## src/rtl/shift_add_mult_ctrl.sv

```systemverilog
// shift_add_mult_ctrl
//   Unsigned W x W multiplier built around one external full-adder cell.
//   Shift-and-add: each multiplier bit costs W bit-serial ADD cycles
//   (LSB first, registered carry) plus one SHIFT cycle that moves the
//   accumulator LSB into the vacated multiplier MSB. After W iterations
//   {acc, mplier} holds the 2W-bit product.
// Ports
//   clk, rst_n         clock, async active-low reset
//   start, a, b        request + operands (sampled only in IDLE)
//   fa_x/fa_y/fa_cin   drive to the external one_bit_adder
//   fa_z/fa_cout       sum / carry back from the adder
//   busy               high during ADD and SHIFT
//   done               one-cycle pulse, product valid
//   product            result register, held until the next result
module shift_add_mult_ctrl #(
  parameter int W = 4
) (
  input  logic           clk,
  input  logic           rst_n,
  input  logic           start,
  input  logic [W-1:0]   a,
  input  logic [W-1:0]   b,
  output logic           fa_x,
  output logic           fa_y,
  output logic           fa_cin,
  input  logic           fa_z,
  input  logic           fa_cout,
  output logic           busy,
  output logic           done,
  output logic [2*W-1:0] product
);

  localparam int CW = (W > 1) ? $clog2(W) : 1;
  localparam logic [CW-1:0] LAST = CW'(W - 1);

  typedef enum logic [1:0] {S_IDLE, S_ADD, S_SHIFT, S_DONE} state_t;

  state_t           state_q, state_d;
  logic [W-1:0]     mcand_q, mcand_d;
  logic [W-1:0]     mplier_q, mplier_d;
  logic [W-1:0]     acc_q, acc_d;
  logic             carry_q, carry_d;
  logic [CW-1:0]    bitcnt_q, bitcnt_d;
  logic [CW-1:0]    itercnt_q, itercnt_d;
  logic [2*W-1:0]   product_q, product_d;
  logic             busy_q, busy_d, done_q, done_d;
  logic             fa_x_q, fa_x_d, fa_y_q, fa_y_d, fa_cin_q, fa_cin_d;

  always_comb begin
    state_d   = state_q;
    mcand_d   = mcand_q;
    mplier_d  = mplier_q;
    acc_d     = acc_q;
    carry_d   = carry_q;
    bitcnt_d  = bitcnt_q;
    itercnt_d = itercnt_q;
    product_d = product_q;
    case (state_q)
      S_IDLE: begin
        if (start) begin
          mcand_d   = a;
          mplier_d  = b;
          acc_d     = '0;
          carry_d   = 1'b0;
          bitcnt_d  = '0;
          itercnt_d = '0;
          state_d   = S_ADD;
        end
      end
      S_ADD: begin
        // Sum bit enters at the top; mcand rotates so it is realigned
        // after W cycles.
        acc_d   = {fa_z, acc_q[W-1:1]};
        mcand_d = {mcand_q[0], mcand_q[W-1:1]};
        carry_d = fa_cout;
        if (bitcnt_q == LAST) begin
          bitcnt_d = '0;
          state_d  = S_SHIFT;
        end else begin
          bitcnt_d = bitcnt_q + 1'b1;
        end
      end
      S_SHIFT: begin
        acc_d    = {carry_q, acc_q[W-1:1]};
        mplier_d = {acc_q[0], mplier_q[W-1:1]};
        carry_d  = 1'b0;
        if (itercnt_q == LAST) begin
          // Post-shift {acc, mplier}, built from the pre-shift registers.
          product_d = {carry_q, acc_q, mplier_q[W-1:1]};
          state_d   = S_DONE;
        end else begin
          itercnt_d = itercnt_q + 1'b1;
          state_d   = S_ADD;
        end
      end
      S_DONE:  state_d = S_IDLE;
      default: state_d = S_IDLE;
    endcase

    // Outputs are registered from next-state values so they line up with
    // the state they describe and carry no combinational path from fa_z.
    busy_d   = (state_d == S_ADD) || (state_d == S_SHIFT);
    done_d   = (state_d == S_DONE);
    fa_x_d   = (state_d == S_ADD) & acc_d[0];
    fa_y_d   = (state_d == S_ADD) & mcand_d[0] & mplier_d[0];
    fa_cin_d = (state_d == S_ADD) & carry_d;
  end

  always_ff @(posedge clk or negedge rst_n) begin
    if (!rst_n) begin
      state_q   <= S_IDLE;
      mcand_q   <= '0;
      mplier_q  <= '0;
      acc_q     <= '0;
      carry_q   <= 1'b0;
      bitcnt_q  <= '0;
      itercnt_q <= '0;
      product_q <= '0;
      busy_q    <= 1'b0;
      done_q    <= 1'b0;
      fa_x_q    <= 1'b0;
      fa_y_q    <= 1'b0;
      fa_cin_q  <= 1'b0;
    end else begin
      state_q   <= state_d;
      mcand_q   <= mcand_d;
      mplier_q  <= mplier_d;
      acc_q     <= acc_d;
      carry_q   <= carry_d;
      bitcnt_q  <= bitcnt_d;
      itercnt_q <= itercnt_d;
      product_q <= product_d;
      busy_q    <= busy_d;
      done_q    <= done_d;
      fa_x_q    <= fa_x_d;
      fa_y_q    <= fa_y_d;
      fa_cin_q  <= fa_cin_d;
    end
  end

  assign busy    = busy_q;
  assign done    = done_q;
  assign product = product_q;
  assign fa_x    = fa_x_q;
  assign fa_y    = fa_y_q;
  assign fa_cin  = fa_cin_q;

endmodule

```

## config.mk

```make
export PLATFORM = ihp-sg13g2
export DESIGN_NAME = shift_add_mult_ctrl
export DESIGN_NICKNAME = d
export VERILOG_FILES = /design/src/rtl/shift_add_mult_ctrl.sv
export SDC_FILE = /design/constraint.sdc
export NUM_CORES = 1
export LEC_CHECK = 0
export ABC_AREA = 1
export ABC_CLOCK_PERIOD_IN_PS = 1100
export BUFFER_PORTS_ARGS = -buffer_cell sg13g2_buf_2
export CORE_MARGIN = 24
export CORE_UTILIZATION = 54
export DETAILED_ROUTE_END_ITERATION = 10
export GPL_ROUTABILITY_DRIVEN = 0
export PLACE_DENSITY = 0.76
export SLEW_MARGIN = 20
export SYNTH_ARGS = -nofsm -noshare
export SYNTH_HDL_FRONTEND = slang
export SYNTH_SLANG_ARGS = --single-unit
export TNS_END_PERCENT = 1
```

## constraint.sdc

```tcl
create_clock -name clk -period 1.1 [get_ports clk]
set_input_delay 0.055 -clock clk [delete_from_list [all_inputs] [get_ports clk]]
set_output_delay 0.055 -clock clk [all_outputs]
set_load 0.02 [all_outputs]
```

## ihp-sg13g2_excerpts/config.mk

```make
# Excerpt of ihp-sg13g2/config.mk
# The design's config.mk overrides what is set with ?=.
export DONT_USE_CELLS += \
sg13g2_lgcp_1 \
sg13g2_sighold \
sg13g2_slgcp_1 \
sg13g2_dfrbp_2
export MIN_ROUTING_LAYER    ?= Metal2
export MAX_ROUTING_LAYER    ?= Metal5
```

## ihp-sg13g2_excerpts/tech.lef

```lef
# Excerpt of ihp-sg13g2/lef/sg13g2_tech.lef
LAYER Metal2
  TYPE ROUTING ;
  DIRECTION VERTICAL ;
  PITCH 0.48 ;
  WIDTH 0.20 ;
END Metal2
LAYER Metal3
  TYPE ROUTING ;
  DIRECTION HORIZONTAL ;
  PITCH 0.42 ;
  WIDTH 0.20 ;
END Metal3
LAYER Metal4
  TYPE ROUTING ;
  DIRECTION VERTICAL ;
  PITCH 0.48 ;
  WIDTH 0.20 ;
END Metal4
LAYER Metal5
  TYPE ROUTING ;
  DIRECTION HORIZONTAL ;
  PITCH 0.42 ;
  WIDTH 0.20 ;
END Metal5
# Excerpt of ihp-sg13g2/lef/sg13g2_stdcell.lef
SITE CoreSite
  CLASS CORE ;
  SIZE 0.48 BY 3.78 ;
END CoreSite
```

## ihp-sg13g2_excerpts/setRC.tcl

```tcl
# Excerpt of ihp-sg13g2/setRC.tcl
# kohm/um and pF/um, for estimates until the routed wires are extracted.
set_layer_rc -layer Metal2 -resistance 2.53519E-03 -capacitance 1.69121E-04
set_layer_rc -layer Metal3 -resistance 1.54329E-03 -capacitance 1.82832E-04
set_layer_rc -layer Metal4 -resistance 6.31424E-04 -capacitance 1.66454E-04
set_layer_rc -layer Metal5 -resistance 6.84051E-04 -capacitance 8.57431E-05
set_wire_rc -signal -resistance 2.07259E-03 -capacitance 1.73072E-04
set_wire_rc -clock -resistance 2.48603E-03 -capacitance 1.44812E-04
```

## ihp-sg13g2_excerpts/cells.lib

```liberty
/* Parts of the Liberty data used for synthesis and timing (excerpt, values as in the source). It
   holds, for a selection of cell families, the type with the most instances after synthesis (run
   1). It also covers part of the worst setup path after synthesis (run 1). Delay tables are given
   for some arcs of that path, cut to the rows and columns near its slews and loads. Where several
   tables fit an arc's edges, the slowest sets its delay; tables that set no delay on this path are
   left out. Everything else is left out. */
/* ihp-sg13g2/lib/sg13g2_stdcell_typ_1p20V_25C.lib */
library (sg13g2_stdcell_typ_1p20V_25C) {
  delay_model : table_lookup;
  capacitive_load_unit (1,pf);
  leakage_power_unit : "1pW";
  time_unit : "1ns";
  voltage_unit : "1V";
  nom_temperature : 25;
  nom_voltage : 1.2;
  operating_conditions (sg13g2_stdcell_typ_1p20V_25C) {
    process : 1;
    temperature : 25;
    voltage : 1.2;
  }
  lu_table_template (TIMING_DELAY_7x7ds1) {
    variable_1 : input_net_transition;
    variable_2 : total_output_net_capacitance;
  }
  cell (sg13g2_a21oi_2) {
    area : 14.5152;
    pin (Y) {
      direction : "output";
      function : "!((A1*A2)+B1)";
      timing () {
        related_pin : "B1";
        timing_sense : negative_unate;
        timing_type : combinational;
        when : "(A1 * !A2)";
        cell_fall (TIMING_DELAY_7x7ds1) {
          index_1 ("0.0186, 0.0966");
          index_2 ("0.001, 0.0468, 0.078");
          values ( \
            "0.0200406, 0.0739098, 0.108519", \
            "0.0394624, 0.119988, 0.157618" \
          );
        }
      }
    }
    pin (A1) {
      direction : "input";
      capacitance : 0.00581304;
    }
    pin (A2) {
      direction : "input";
      capacitance : 0.00608028;
    }
    pin (B1) {
      direction : "input";
      capacitance : 0.00564011;
    }
  }
  cell (sg13g2_buf_4) {
    area : 14.5152;
    pin (X) {
      direction : "output";
      function : "A";
      timing () {
        related_pin : "A";
        timing_sense : positive_unate;
        timing_type : combinational;
        cell_rise (TIMING_DELAY_7x7ds1) {
          index_1 ("0.0186, 0.0966");
          index_2 ("0.001, 0.0936");
          values ( \
            "0.0708627, 0.146472", \
            "0.112562, 0.189354" \
          );
        }
      }
    }
    pin (A) {
      direction : "input";
      capacitance : 0.00370215;
    }
  }
  cell (sg13g2_dfrbpq_1) {
    area : 48.9888;
    cell_leakage_power : 510.516;
    pin (Q) {
      direction : "output";
      function : "IQ";
    }
    pin (CLK) {
      direction : "input";
      capacitance : 0.00276968;
    }
    pin (D) {
      direction : "input";
      capacitance : 0.00141962;
    }
    pin (RESET_B) {
      direction : "input";
      capacitance : 0.00508666;
    }
    ff (IQ,IQN) {
      clear : "RESET_B'";
      clocked_on : "CLK";
      next_state : "D";
    }
  }
  cell (sg13g2_inv_1) {
    area : 5.4432;
    cell_leakage_power : 63.0032;
    pin (Y) {
      direction : "output";
      function : "!(A)";
    }
    pin (A) {
      direction : "input";
      capacitance : 0.00286745;
    }
  }
  cell (sg13g2_nand2_1) {
    area : 7.2576;
    cell_leakage_power : 81.2456;
    pin (Y) {
      direction : "output";
      function : "!(A*B)";
    }
    pin (A) {
      direction : "input";
      capacitance : 0.00288593;
    }
    pin (B) {
      direction : "input";
      capacitance : 0.00297812;
    }
  }
  cell (sg13g2_nor2_1) {
    area : 7.2576;
    cell_leakage_power : 82.9235;
    pin (Y) {
      direction : "output";
      function : "!(A+B)";
      timing () {
        related_pin : "B";
        timing_sense : negative_unate;
        timing_type : combinational;
        cell_rise (TIMING_DELAY_7x7ds1) {
          index_1 ("0.0186, 0.0966");
          index_2 ("0.001, 0.0234");
          values ( \
            "0.0354437, 0.167884", \
            "0.0583183, 0.203188" \
          );
        }
      }
    }
    pin (A) {
      direction : "input";
      capacitance : 0.00304068;
    }
    pin (B) {
      direction : "input";
      capacitance : 0.00291906;
    }
  }
  cell (sg13g2_o21ai_1) {
    area : 9.072;
    cell_leakage_power : 126.64;
    pin (Y) {
      direction : "output";
      function : "!((A1+A2)*B1)";
      timing () {
        related_pin : "A1";
        timing_sense : negative_unate;
        timing_type : combinational;
        cell_rise (TIMING_DELAY_7x7ds1) {
          index_1 ("0.0186, 0.0966, 0.174");
          index_2 ("0.001, 0.0234");
          values ( \
            "0.0668415, 0.223627", \
            "0.0953483, 0.256032", \
            "0.113884, 0.283765" \
          );
        }
      }
    }
    pin (A1) {
      direction : "input";
      capacitance : 0.00337155;
    }
    pin (A2) {
      direction : "input";
      capacitance : 0.0033406;
    }
    pin (B1) {
      direction : "input";
      capacitance : 0.00320963;
    }
  }
}
```

Cells and area after synthesis (run 1), for the excerpt's cell types
- cells by type (cell ; number ; total area (um^2)):
    nand2_1 ; 36 ; 261.3
    dfrbpq_1 ; 32 ; 1567.6
    nor2_1 ; 12 ; 87.1
    inv_1 ; 11 ; 59.9
    o21ai_1 ; 9 ; 81.6
    a21oi_2 ; 3 ; 43.5
    buf_4 ; 1 ; 14.5
    types not in the excerpt (12) ; 34 ; 395.5
    all cells ; 138 ; 2511.1

Cell delays on the worst setup path before layout (run 1)
Ideal clock, no wire load.
- path kind: register to register
- clock arrival at the launching flip-flop: 0.0000 ns
- arc by arc (cell ; arc ; edges ; input slew (ns) ; output load (pF) ; arc delay (ns)):
    dfrbpq_1 ; CLK to Q ; rise to fall ; 0.0000 ; 0.0236 ; 0.2005
    o21ai_1 ; A1 to Y ; fall to rise ; 0.0792 ; 0.0039 ; 0.1094
    buf_4 ; A to X ; rise to rise ; 0.0791 ; 0.0296 ; 0.1269
    nand2_2 ; A to Y ; rise to fall ; 0.0483 ; 0.0120 ; 0.0618
    nor2_1 ; B to Y ; fall to rise ; 0.0523 ; 0.0058 ; 0.0748
    a21oi_2 ; B1 to Y ; rise to fall ; 0.0716 ; 0.0057 ; 0.0406
    nor2_1 ; B to Y ; fall to rise ; 0.0546 ; 0.0014 ; 0.0485
- arrival: 0.6623 ns
- data required time: 0.9784 ns
- slack: 0.3161 ns

==> results of run 1 <==
-- placed cells by master (no fill, tap or decap) --
| cell | n |
|---|---|
| o21ai_1 | 9 |
| dfrbpq_1 | 32 |
| a21oi_1 | 1 |
| nand2_2 | 3 |
| nor2b_1 | 1 |
| nand2b_2 | 2 |
| inv_4 | 2 |
| inv_1 | 11 |
| buf_1 | 10 |
| buf_2 | 34 |
| nor2_1 | 12 |
| dlygate4sd3_1 | 5 |
| nand2_1 | 36 |
| a22oi_1 | 2 |
| inv_2 | 2 |
| nor2_2 | 1 |
| nand2b_1 | 1 |
| a21oi_2 | 3 |
| nand3_1 | 13 |
| mux2_1 | 4 |
-- state kept, by name, indices dropped and copies added, names as in the netlist --
name and flops:
mcand_q 4, state_q 2, bitcnt_q 2, fa_x 1, busy 1, product 8
acc_q 4, fa_cin 1, mplier_q 4, fa_y 1, done 1, carry_q 1
itercnt_q 2
-- metrics by stage --
step / power (mW) / util [%]
finish: 3.724 / 66.49
global route: 3.933 / 66.49
CTS: 3.744 / 65.37
detailed placement: 3.348 / 62.76
global placement: 3.303 / 62.76
floorplan: 3.026 / -
-- worst max-delay path by stage --
stage / start / end / slack, ns
final: state_q[1] / itercnt_q[1] / 0.14
after global routing: state_q[1] / itercnt_q[1] / 0.03
after CTS: state_q[1] / itercnt_q[1] / 0.14
after detailed placement: state_q[1] / itercnt_q[1] / 0.16
after global placement: state_q[1] / product[0] / 0.21
after floorplan: state_q[1] / fa_cin / 0.32
-- what timing repair did --
action	CTS	global route
hold endpoints to repair	2	3
setup buffers	0	0
hold buffers	2	3
-- power groups by stage --
stage | Combinational [mW] | Sequential, mW | Clock [mW]
6_report | 0.958 | 2.37 | 0.395
2_1_floorplan | 0.603 | 2.42 | 0
3_5_place_dp | 0.955 | 2.39 | 0
3_3_place_gp | 0.920 | 2.38 | 0
4_1_cts | 0.962 | 2.37 | 0.409
5_1_grt | 1.07 | 2.41 | 0.453
-- critical path, cell delays in order (launching register included) --
cell,delay [ns]
dfrbpq_1,0.24
o21ai_1,0.25
buf_1,0.18
nor2_1,0.07
nor2_1,0.07
nor2_1,0.04
-- per-layer routing --
layer / part of all wire, % / global-route usage [%]
Metal2: 56 / 12.14
Metal4: 1.1 / 0
Metal5: 0 / 0
Metal3: 43 / 6.734
-- area by class of cell --
class                           instances  area (um2)  area share, %
Sequential cell                        32        1568          53.83
Multi-Input combinational cell         88       785.6          26.98
Timing Repair Buffer                   40       381.0          13.08
Inverter                               15       96.16          3.302
Clock buffer                            9       81.65          2.804
-- cells by family after synthesis --
family,count (synthesis)
DFF,32
buffers and inverters,18
and+or+nand+nor,69
muxes,4
AOI/OAI and AO/OA,15
==> impl_metrics.py, run 1 <==
metrics = {
    "min_path": {
        "worstHoldStart": "a[2]",
        "holdPathStages": 3,
        "min_path_type": "input pin to register",
        "hold_path_end": "mcand_q[2]",
    },
    "drt": {
        "wl_metal4_um": 46,
        "drcViolationCount": 0,
        "ant_nets": 0,
        "drt_iter0_drc": 26,
        "vias_per_cell": 5.663,
        "wl_metal2_mm": 2.358,
        "metal3WireLength_mm": 1.811,
        "wl_mm": 4.216,
        "vias": 1042,
        "wire_per_inst_um": 22.91,
        "first_pass_iters": 4,
    },
    "floorplan": {
        "boundaryPins": 26,
        "die-area_um2": 13500,
        "coreArea_um2": 4380,
        "die_w_um": 116.2,
        "rows": 17,
        "nWellTaps": 0,
        "start_util_pct": 57.33,
        "die_h_um": 116.2,
    },
    "sta": {
        "finClkSkew_ns": 0.007386,
        "tightest_slew_ns": 0.2722,
        "finalCritPeriodShare_pct": 87.19,
        "timing_hold_violations_final": 0,
        "finalMaxSlewViolations": 0,
        "drv_fanout": 0,
        "clock.fmax_mhz": 1043,
        "worst_hold_slack_ns": 0.01776,
        "setup_violations": 0,
        "timing.final.ws_setup_ns": 0.1409,
        "slew_headroom_pct": 89.14,
        "fin_tns_setup_ns": 0,
        "rsz0062_at_grt": "no",
        "fin_crit_ns": 0.9591,
    },
    "global_route": {
        "grt_util_all_layers_pct": 4.553,
        "grt_pass1_vias": 1055,
        "grt_pass1_wl_mm": 6.595,
        "grt-ovfl-total": 0,
        "antenna_found_initial": 0,
        "grt_max_degree": 9,
    },
    "power_and_ir_drop": {
        "swShare_pct": 26.37,
        "combPwrFrac_pct": 25.7,
        "pwr_density_cell_nw_per_um2": 1279,
        "p_clk_share_pct": 10.6,
        "p_int_mw": 2.742,
        "p_leak_nw": 105.4,
        "p_sw_uw": 982.1,
        "p_seq_share_pct": 63.7,
        "ir_drop_mv": 14.83,
    },
    "logic_synthesis": {
        "synth_compound_gate_area_share_pct": 6.211,
        "synthXorXnorAreaFrac_pct": 0,
        "syn_inst": 138,
        "ys_types": 19,
        "synth_top_area_cell": "dfrbpq_1",
        "ys_top_cells_by_area": "dfrbpq_1 62%, nand2_1 10%, nand3_1 4.7%",
        "ys_seq_area_share_pct": 62.43,
        "synthMuxAreaShare_pct": 2.890,
        "synth-simple-area-share_pct": 22.18,
        "synth_top_area_share_pct": 62.43,
        "syn_nets": 151,
        "yosysMostFrequentCell": "nand2_1",
        "synth-seq-cells": 32,
        "synth_comb_area_leader": "simple AND/OR/NAND/NOR gates",
        "yosysWarnings": 1,
        "netlist_area_um2": 2511,
        "synthFlopType": "dfrbpq_1",
        "avgSynthCellArea_um2": 18.20,
        "ys_top_cells_by_count": "36 x nand2_1, 32 x dfrbpq_1, 13 x nand3_1",
    },
    "place": {
        "pre_cts_slack_ns": 0.1570,
        "dp_hpwl_mm": 3.265,
        "placed_cells": 170,
        "post_dp_cell_area_um2": 2749,
        "portBuffers": 25,
    },
    "clock_network": {
        "cts_tree": "done",
        "ctsRootBufferMaster": "buf_2",
        "cts.repair.resized": 0,
        "htree_levels": 3,
        "clk_latency_ns": 0.24,
        "cts_made_buffers": 9,
        "path_clk_slew_ns": 0.05,
        "cts_sinks": 32,
        "cts.path.max_buffers": 2,
    },
    "setup_path": {
        "r2r-start": "state_q[1]",
        "end_kind": "register",
        "worst-path-max-fanout": 6,
        "arrival_ns": 1.08,
        "r2r-end": "itercnt_q[1]",
        "reg2regPathDepth": 5,
        "r2r_slack_ns": 0.14,
        "cp_data_required_time_ns": 1.22,
        "worstSetupPathType": "register to register",
        "cp-start-kind": "register",
    },
    "final_layout": {
        "diodes": 0,
        "layout-drive-gt1-share_pct": 25.54,
        "fin_cells": 184,
        "area_growth_pct": 15.97,
        "design_area_um2": 2912,
        "nNetsFinal": 199,
        "fill_cells": 226,
    },
    "flow_run": {
        "maxCapViolCount": 0,
    },
    "run_status": {
        "status": "complete, no violations",
    },
}
Power figures use the tool's default switching activity.
==> run 2: changes to the inputs <==
--- a/config.mk
+++ b/config.mk
@@ -8,8 +8,11 @@
 export ABC_AREA = 1
 export ABC_CLOCK_PERIOD_IN_PS = 1100
 export BUFFER_PORTS_ARGS = -buffer_cell sg13g2_buf_2
+export CAP_MARGIN = 20
+export CELL_PAD_IN_SITES_DETAIL_PLACEMENT = 1
+export CELL_PAD_IN_SITES_GLOBAL_PLACEMENT = 1
 export CORE_MARGIN = 24
-export CORE_UTILIZATION = 54
+export CORE_UTILIZATION = 44
 export DETAILED_ROUTE_END_ITERATION = 10
 export GPL_ROUTABILITY_DRIVEN = 0
 export PLACE_DENSITY = 0.76
==> run 2 against run 1 <==
Effect of this change: wire length rose by 6.2%; largest cell class unchanged; sequential power hardly changed; critical path type unchanged; highest routed layer unchanged; core utilization down 13 points; die area is 13% higher; non-clock buffer count down 6.
==> impl_metrics.py, run 2 (synthesis results as in run 1) <==
metrics = {
    "final_layout": {
        "largest_reg_flops": 8,
        "diodes": 0,
        "final_core_util_pct": 53.07,
        "layout_commonest_cell": "nand2_1",
        "layout-drive-gt1-share_pct": 26.40,
        "final_cell_mix": "36 x nand2_1, 32 x dfrbpq_1, 25 x buf_2, 13 x nand3_1, 12 x nor2_1",
        "area_growth_pct": 14.38,
        "nNetsFinal": 193,
    },
    "clock_network": {
        "cts.path.max_buffers": 2,
        "cts_made_buffers": 9,
        "path_clk_slew_ns": 0.04,
        "htree_levels": 3,
        "clk_latency_ns": 0.22,
        "cts_sinks": 32,
        "ctsRootBufferMaster": "buf_4",
        "cts_setup_buffers": 0,
        "hold_buffers": 0,
        "cts.repair.resized": 0,
        "cts_tree": "done",
    },
    "setup_path": {
        "end_kind": "register",
        "cp_data_required_time_ns": 1.20,
        "worstSetupPathType": "register to register",
        "arrival_ns": 1.11,
        "cp-start-kind": "register",
        "worst-path-max-fanout": 8,
    },
    "power_and_ir_drop": {
        "p_leak_nw": 156.5,
        "pwr_density_cell_nw_per_um2": 1356,
        "ir_drop_mv": 11.67,
    },
    "global_route": {
        "grt_pass1_vias": 1177,
        "grt_util_all_layers_pct": 4.469,
        "grt_max_degree": 9,
        "grt_pass1_wl_mm": 7.351,
        "grt-ovfl-total": 0,
        "antenna_found_initial": 0,
    },
    "floorplan": {
        "rows": 19,
        "coreArea_um2": 5412,
        "die_w_um": 123.5,
        "start_util_pct": 46.40,
        "die-area_um2": 15260,
        "die_h_um": 123.5,
        "nWellTaps": 0,
        "boundaryPins": 26,
    },
    "sta": {
        "finClkSkew_ns": 0.003275,
        "clock.fmax_mhz": 985.6,
        "finalMaxSlewViolations": 0,
        "fin_tns_setup_ns": 0,
        "rsz0062_at_grt": "no",
        "slew_headroom_pct": 88.32,
        "tightest_slew_ns": 0.2929,
        "setup_violations": 0,
        "timing_hold_violations_final": 0,
        "drv_fanout": 0,
        "finalCritPeriodShare_pct": 92.24,
        "fin_crit_ns": 1.015,
    },
    "drt": {
        "wl_mm": 4.477,
        "vias": 1017,
        "drcViolationCount": 0,
        "first_pass_iters": 3,
        "vias_per_cell": 5.713,
        "drt_iter0_drc": 36,
        "wire_per_inst_um": 25.15,
        "ant_nets": 0,
    },
    "run_status": {
        "status": "complete, no violations",
    },
    "min_path": {
        "min_path_type": "input pin to register",
    },
    "place": {
        "dp_hpwl_mm": 3.642,
        "portBuffers": 25,
    },
    "flow_run": {
        "maxCapViolCount": 0,
    },
}
run 2: worst paths after layout:
check	from	end	slack, ns	depth (start not counted)
worst max-delay path	state_q[1]	product[6]	0.09	5
worst min-delay path	fa_cout	carry_q	0.02	3
worst max register to register	state_q[1]	product[6]	0.09	5
worst min register to register	product[5]	product[5]	0.29	2
max in group asynchronous	rst_n	acc_q[1]	0.65	3
min in group asynchronous	rst_n	acc_q[0]	0.07	1
run 2: where the power goes:
group | internal [mW] | total [mW] | switching, mW
Combinational | 0.370 | 0.965 | 0.595
Sequential | 2.21 | 2.38 | 0.172
Clock | 0.298 | 0.546 | 0.248
run 2: worst max-delay path, stage by stage, from the launching register on:
cell and delay, ns:
dfrbpq_1 0.25, nand2_2 0.13, inv_4 0.06, nand2b_2 0.13, buf_1 0.17, mux2_1 0.16
run 2: per-layer routing:
metal	track usage [%]	wire length [um]
Metal2	10.93	2359
Metal3	7.346	2104
Metal4	0	13
Metal5	0	0
run 2: final cells by class:
cell class | instances | area, um2
Multi-Input combinational cell | 88 | 785.6
Inverter | 15 | 96.16
Sequential cell | 32 | 1568
Timing Repair Buffer | 34 | 292.1
Clock buffer | 9 | 130.6
Fill cell | 369 | 2540
run 2: metrics by stage:
stage / power [mW] / instances / setup WS [ns] / instance area [um2] / hold slack [ns]
floorplan: 3.026 / 138 / 0.3161 / 2511 / 0.1520
global placement: 3.332 / 169 / 0.1510 / 2742 / 0.2416
detailed placement: 3.381 / 169 / 0.1065 / 2742 / 0.2476
CTS: 3.935 / 178 / 0.09285 / 2872 / 0.01259
global route: 4.151 / 178 / 0.03309 / 2872 / 0.01561
finish: 3.894 / 178 / 0.08541 / 2872 / 0.01866
==> run 3: changes to the inputs <==
--- a/config.mk
+++ b/config.mk
@@ -5,14 +5,13 @@
 export SDC_FILE = /design/constraint.sdc
 export NUM_CORES = 1
 export LEC_CHECK = 0
-export ABC_AREA = 1
 export ABC_CLOCK_PERIOD_IN_PS = 1100
 export BUFFER_PORTS_ARGS = -buffer_cell sg13g2_buf_2
 export CAP_MARGIN = 20
 export CELL_PAD_IN_SITES_DETAIL_PLACEMENT = 1
 export CELL_PAD_IN_SITES_GLOBAL_PLACEMENT = 1
 export CORE_MARGIN = 24
-export CORE_UTILIZATION = 44
+export CORE_UTILIZATION = 45
 export DETAILED_ROUTE_END_ITERATION = 10
 export GPL_ROUTABILITY_DRIVEN = 0
 export PLACE_DENSITY = 0.76
==> run 3 against run 2 <==
Effect of this change: critical path depth stayed put; cell count shrank 3.4%; sequential share of layout area is 1.9 points lower; critical endpoint is now fa_y; clock power up 3%; wire length rose by 15%; synthesized area increased by 3.2%; via count up 11%; first-iteration DRC count grew to 3.1 times the previous value.
==> impl_metrics.py, run 3 <==
metrics = {
    "clock_network": {
        "hold_buffers": 0,
        "cts_tree": "done",
        "cts_setup_buffers": 0,
        "cts_made_buffers": 9,
        "ctsRootBufferMaster": "buf_4",
        "cts.repair.resized": 0,
        "cts.path.max_buffers": 2,
        "path_clk_slew_ns": 0.04,
        "clk_latency_ns": 0.22,
        "htree_levels": 3,
        "cts_sinks": 32,
    },
    "logic_synthesis": {
        "syn_inst": 126,
        "synthFlopType": "dfrbpq_1",
        "synth_top_area_cell": "dfrbpq_1",
        "syn_nets": 139,
        "ys_seq_area_share_pct": 60.52,
        "synth-seq-cells": 32,
        "synth_top_area_share_pct": 60.52,
        "ys_types": 26,
        "yosysWarnings": 1,
        "netlist_area_um2": 2591,
        "ys_top_cells_by_area": "dfrbpq_1 61%, a22oi_1 5.9%, mux2_1 5.6%",
        "avgSynthCellArea_um2": 20.56,
        "ys_top_cells_by_count": "32 x dfrbpq_1, 14 x a22oi_1, 12 x o21ai_1",
        "yosysMostFrequentCell": "dfrbpq_1",
    },
    "drt": {
        "vias": 1128,
        "first_pass_iters": 4,
        "vias_per_cell": 6.558,
        "drcViolationCount": 0,
        "wl_mm": 5.144,
        "ant_nets": 0,
        "wire_per_inst_um": 29.91,
        "drt_iter0_drc": 110,
    },
    "sta": {
        "drv_fanout": 0,
        "finClkSkew_ns": 0.004755,
        "rsz0062_at_grt": "no",
        "fin_tns_setup_ns": 0,
        "setup_violations": 0,
        "tightest_slew_ns": 0.2509,
        "finalMaxSlewViolations": 0,
        "timing_hold_violations_final": 0,
        "fin_crit_ns": 0.9803,
        "slew_headroom_pct": 89.99,
        "finalCritPeriodShare_pct": 89.12,
        "clock.fmax_mhz": 1020,
    },
    "setup_path": {
        "worstSetupPathType": "register to register",
        "cp_data_required_time_ns": 1.20,
        "path_buf_inv": 2,
        "critPathSlowestCell": "dfrbpq_1",
        "worst-path-max-fanout": 6,
        "crit_cells": 5,
        "end_kind": "register",
        "arrival_ns": 1.08,
        "reg2regPathDepth": 5,
        "cpLargestDelayFamily": "simple AND/OR/NAND/NOR gates",
        "cp-start-kind": "register",
        "path_cells": "buf_1 -> inv_1 -> nand4_1 -> nand3_1 -> and4_1",
        "r2r_slack_ns": 0.12,
        "cpPeakStageDelay_ns": 0.22,
    },
    "final_layout": {
        "final_cell_mix": "32 x dfrbpq_1, 27 x buf_2, 17 x buf_1, 14 x a22oi_1, 12 x o21ai_1",
        "largest_reg_flops": 8,
        "layout_commonest_cell": "dfrbpq_1",
        "nNetsFinal": 187,
        "fin_cells": 172,
        "area_growth_pct": 14.85,
        "diodes": 0,
        "layout-drive-gt1-share_pct": 22.67,
        "design_area_um2": 2976,
    },
    "global_route": {
        "grt_max_degree": 9,
        "antenna_found_initial": 0,
        "grt_pass1_wl_mm": 8.035,
        "grt-ovfl-total": 0,
        "grt_pass1_vias": 1169,
        "grt_util_all_layers_pct": 4.909,
    },
    "place": {
        "portBuffers": 25,
        "dp_hpwl_mm": 4.074,
        "post_dp_cell_area_um2": 2845,
        "placed_cells": 163,
    },
    "power_and_ir_drop": {
        "p_leak_nw": 153.3,
        "finalPower_mw": 3.774,
        "ir_drop_mv": 9.040,
        "pwr_density_cell_nw_per_um2": 1268,
    },
    "min_path": {
        "holdPathStages": 3,
        "min_path_type": "input pin to register",
    },
    "floorplan": {
        "start_util_pct": 47.57,
        "die_w_um": 123.9,
        "die_h_um": 123.9,
        "rows": 19,
        "nWellTaps": 0,
        "die-area_um2": 15350,
        "coreArea_um2": 5447,
        "boundaryPins": 26,
    },
    "flow_run": {
        "maxCapViolCount": 0,
    },
    "run_status": {
        "status": "complete, no violations",
    },
}
run 3: cell count changes after synthesis, moves of 3 or more:
cell / delta
o21ai_1: +3
nor2_1: -9
nand2_2: -3
a221oi_1: +4
nand3_1: -12
nand2_1: -31
a22oi_1: +12
nand2b_1: +4
and3_1: +3
inv_1: -5
a21oi_1: +10
and2_1: +5
mux2_1: +4
run 3: cell type report:
class	instances	area, um2
timing repair buffer	44	368.3
inverter	6	32.66
multi-input combinational	81	876.4
clock buffer	9	130.6
sequential	32	1568
fill	359	2471
run 3: final timing paths:
path	endpoint	startpoint
worst max-delay path	fa_y	state_q[0]
worst min-delay path	mplier_q[2]	b[2]
worst max register to register	fa_y	state_q[0]
worst min register to register	mcand_q[1]	mcand_q[1]
max in group asynchronous	mplier_q[1]	rst_n
min in group asynchronous	state_q[1]	rst_n
run 3: layer usage:
| layer | global-route usage [%] | wire length [um] |
|---|---|---|
| Metal5 | 0 | 0 |
| Metal4 | 0 | 78 |
| Metal3 | 6.816 | 2061 |
| Metal2 | 13.65 | 3004 |
run 3: per-stage QoR:
step           hold WS [ns]  setup WS, ns  util [%]
2_1_floorplan        0.1520        0.2438         -
3_3_place_gp         0.2632        0.1565     52.23
3_5_place_dp         0.2697        0.1433     52.23
4_1_cts             0.03687        0.1292     54.63
5_1_grt             0.03441       0.07431     54.63
6_report            0.05198        0.1197     54.63
run 3: cells by family (layout without fill, tap and decap cells):
group	Yosys count	in the layout	share of synthesized area, %
AOI/OAI and AO/OA	44	44	17.70
DFF	32	32	60.52
and+or+nand+nor	29	29	10.51
buffers and inverters	13	59	5.673
muxes	8	8	5.603
run 3: report_power, final:
part	internal, mW	switching (mW)	total (mW)
combinational	0.406	0.520	0.926
sequential	2.08	0.204	2.29
clock	0.298	0.262	0.560
total	2.79	0.985	3.77
run 3: worst register-to-register path: stages (launching register included):
cell and delay (ns):
dfrbpq_1 0.22, buf_1 0.13, inv_1 0.10, nand4_1 0.15, nand3_1 0.11, and4_1 0.16
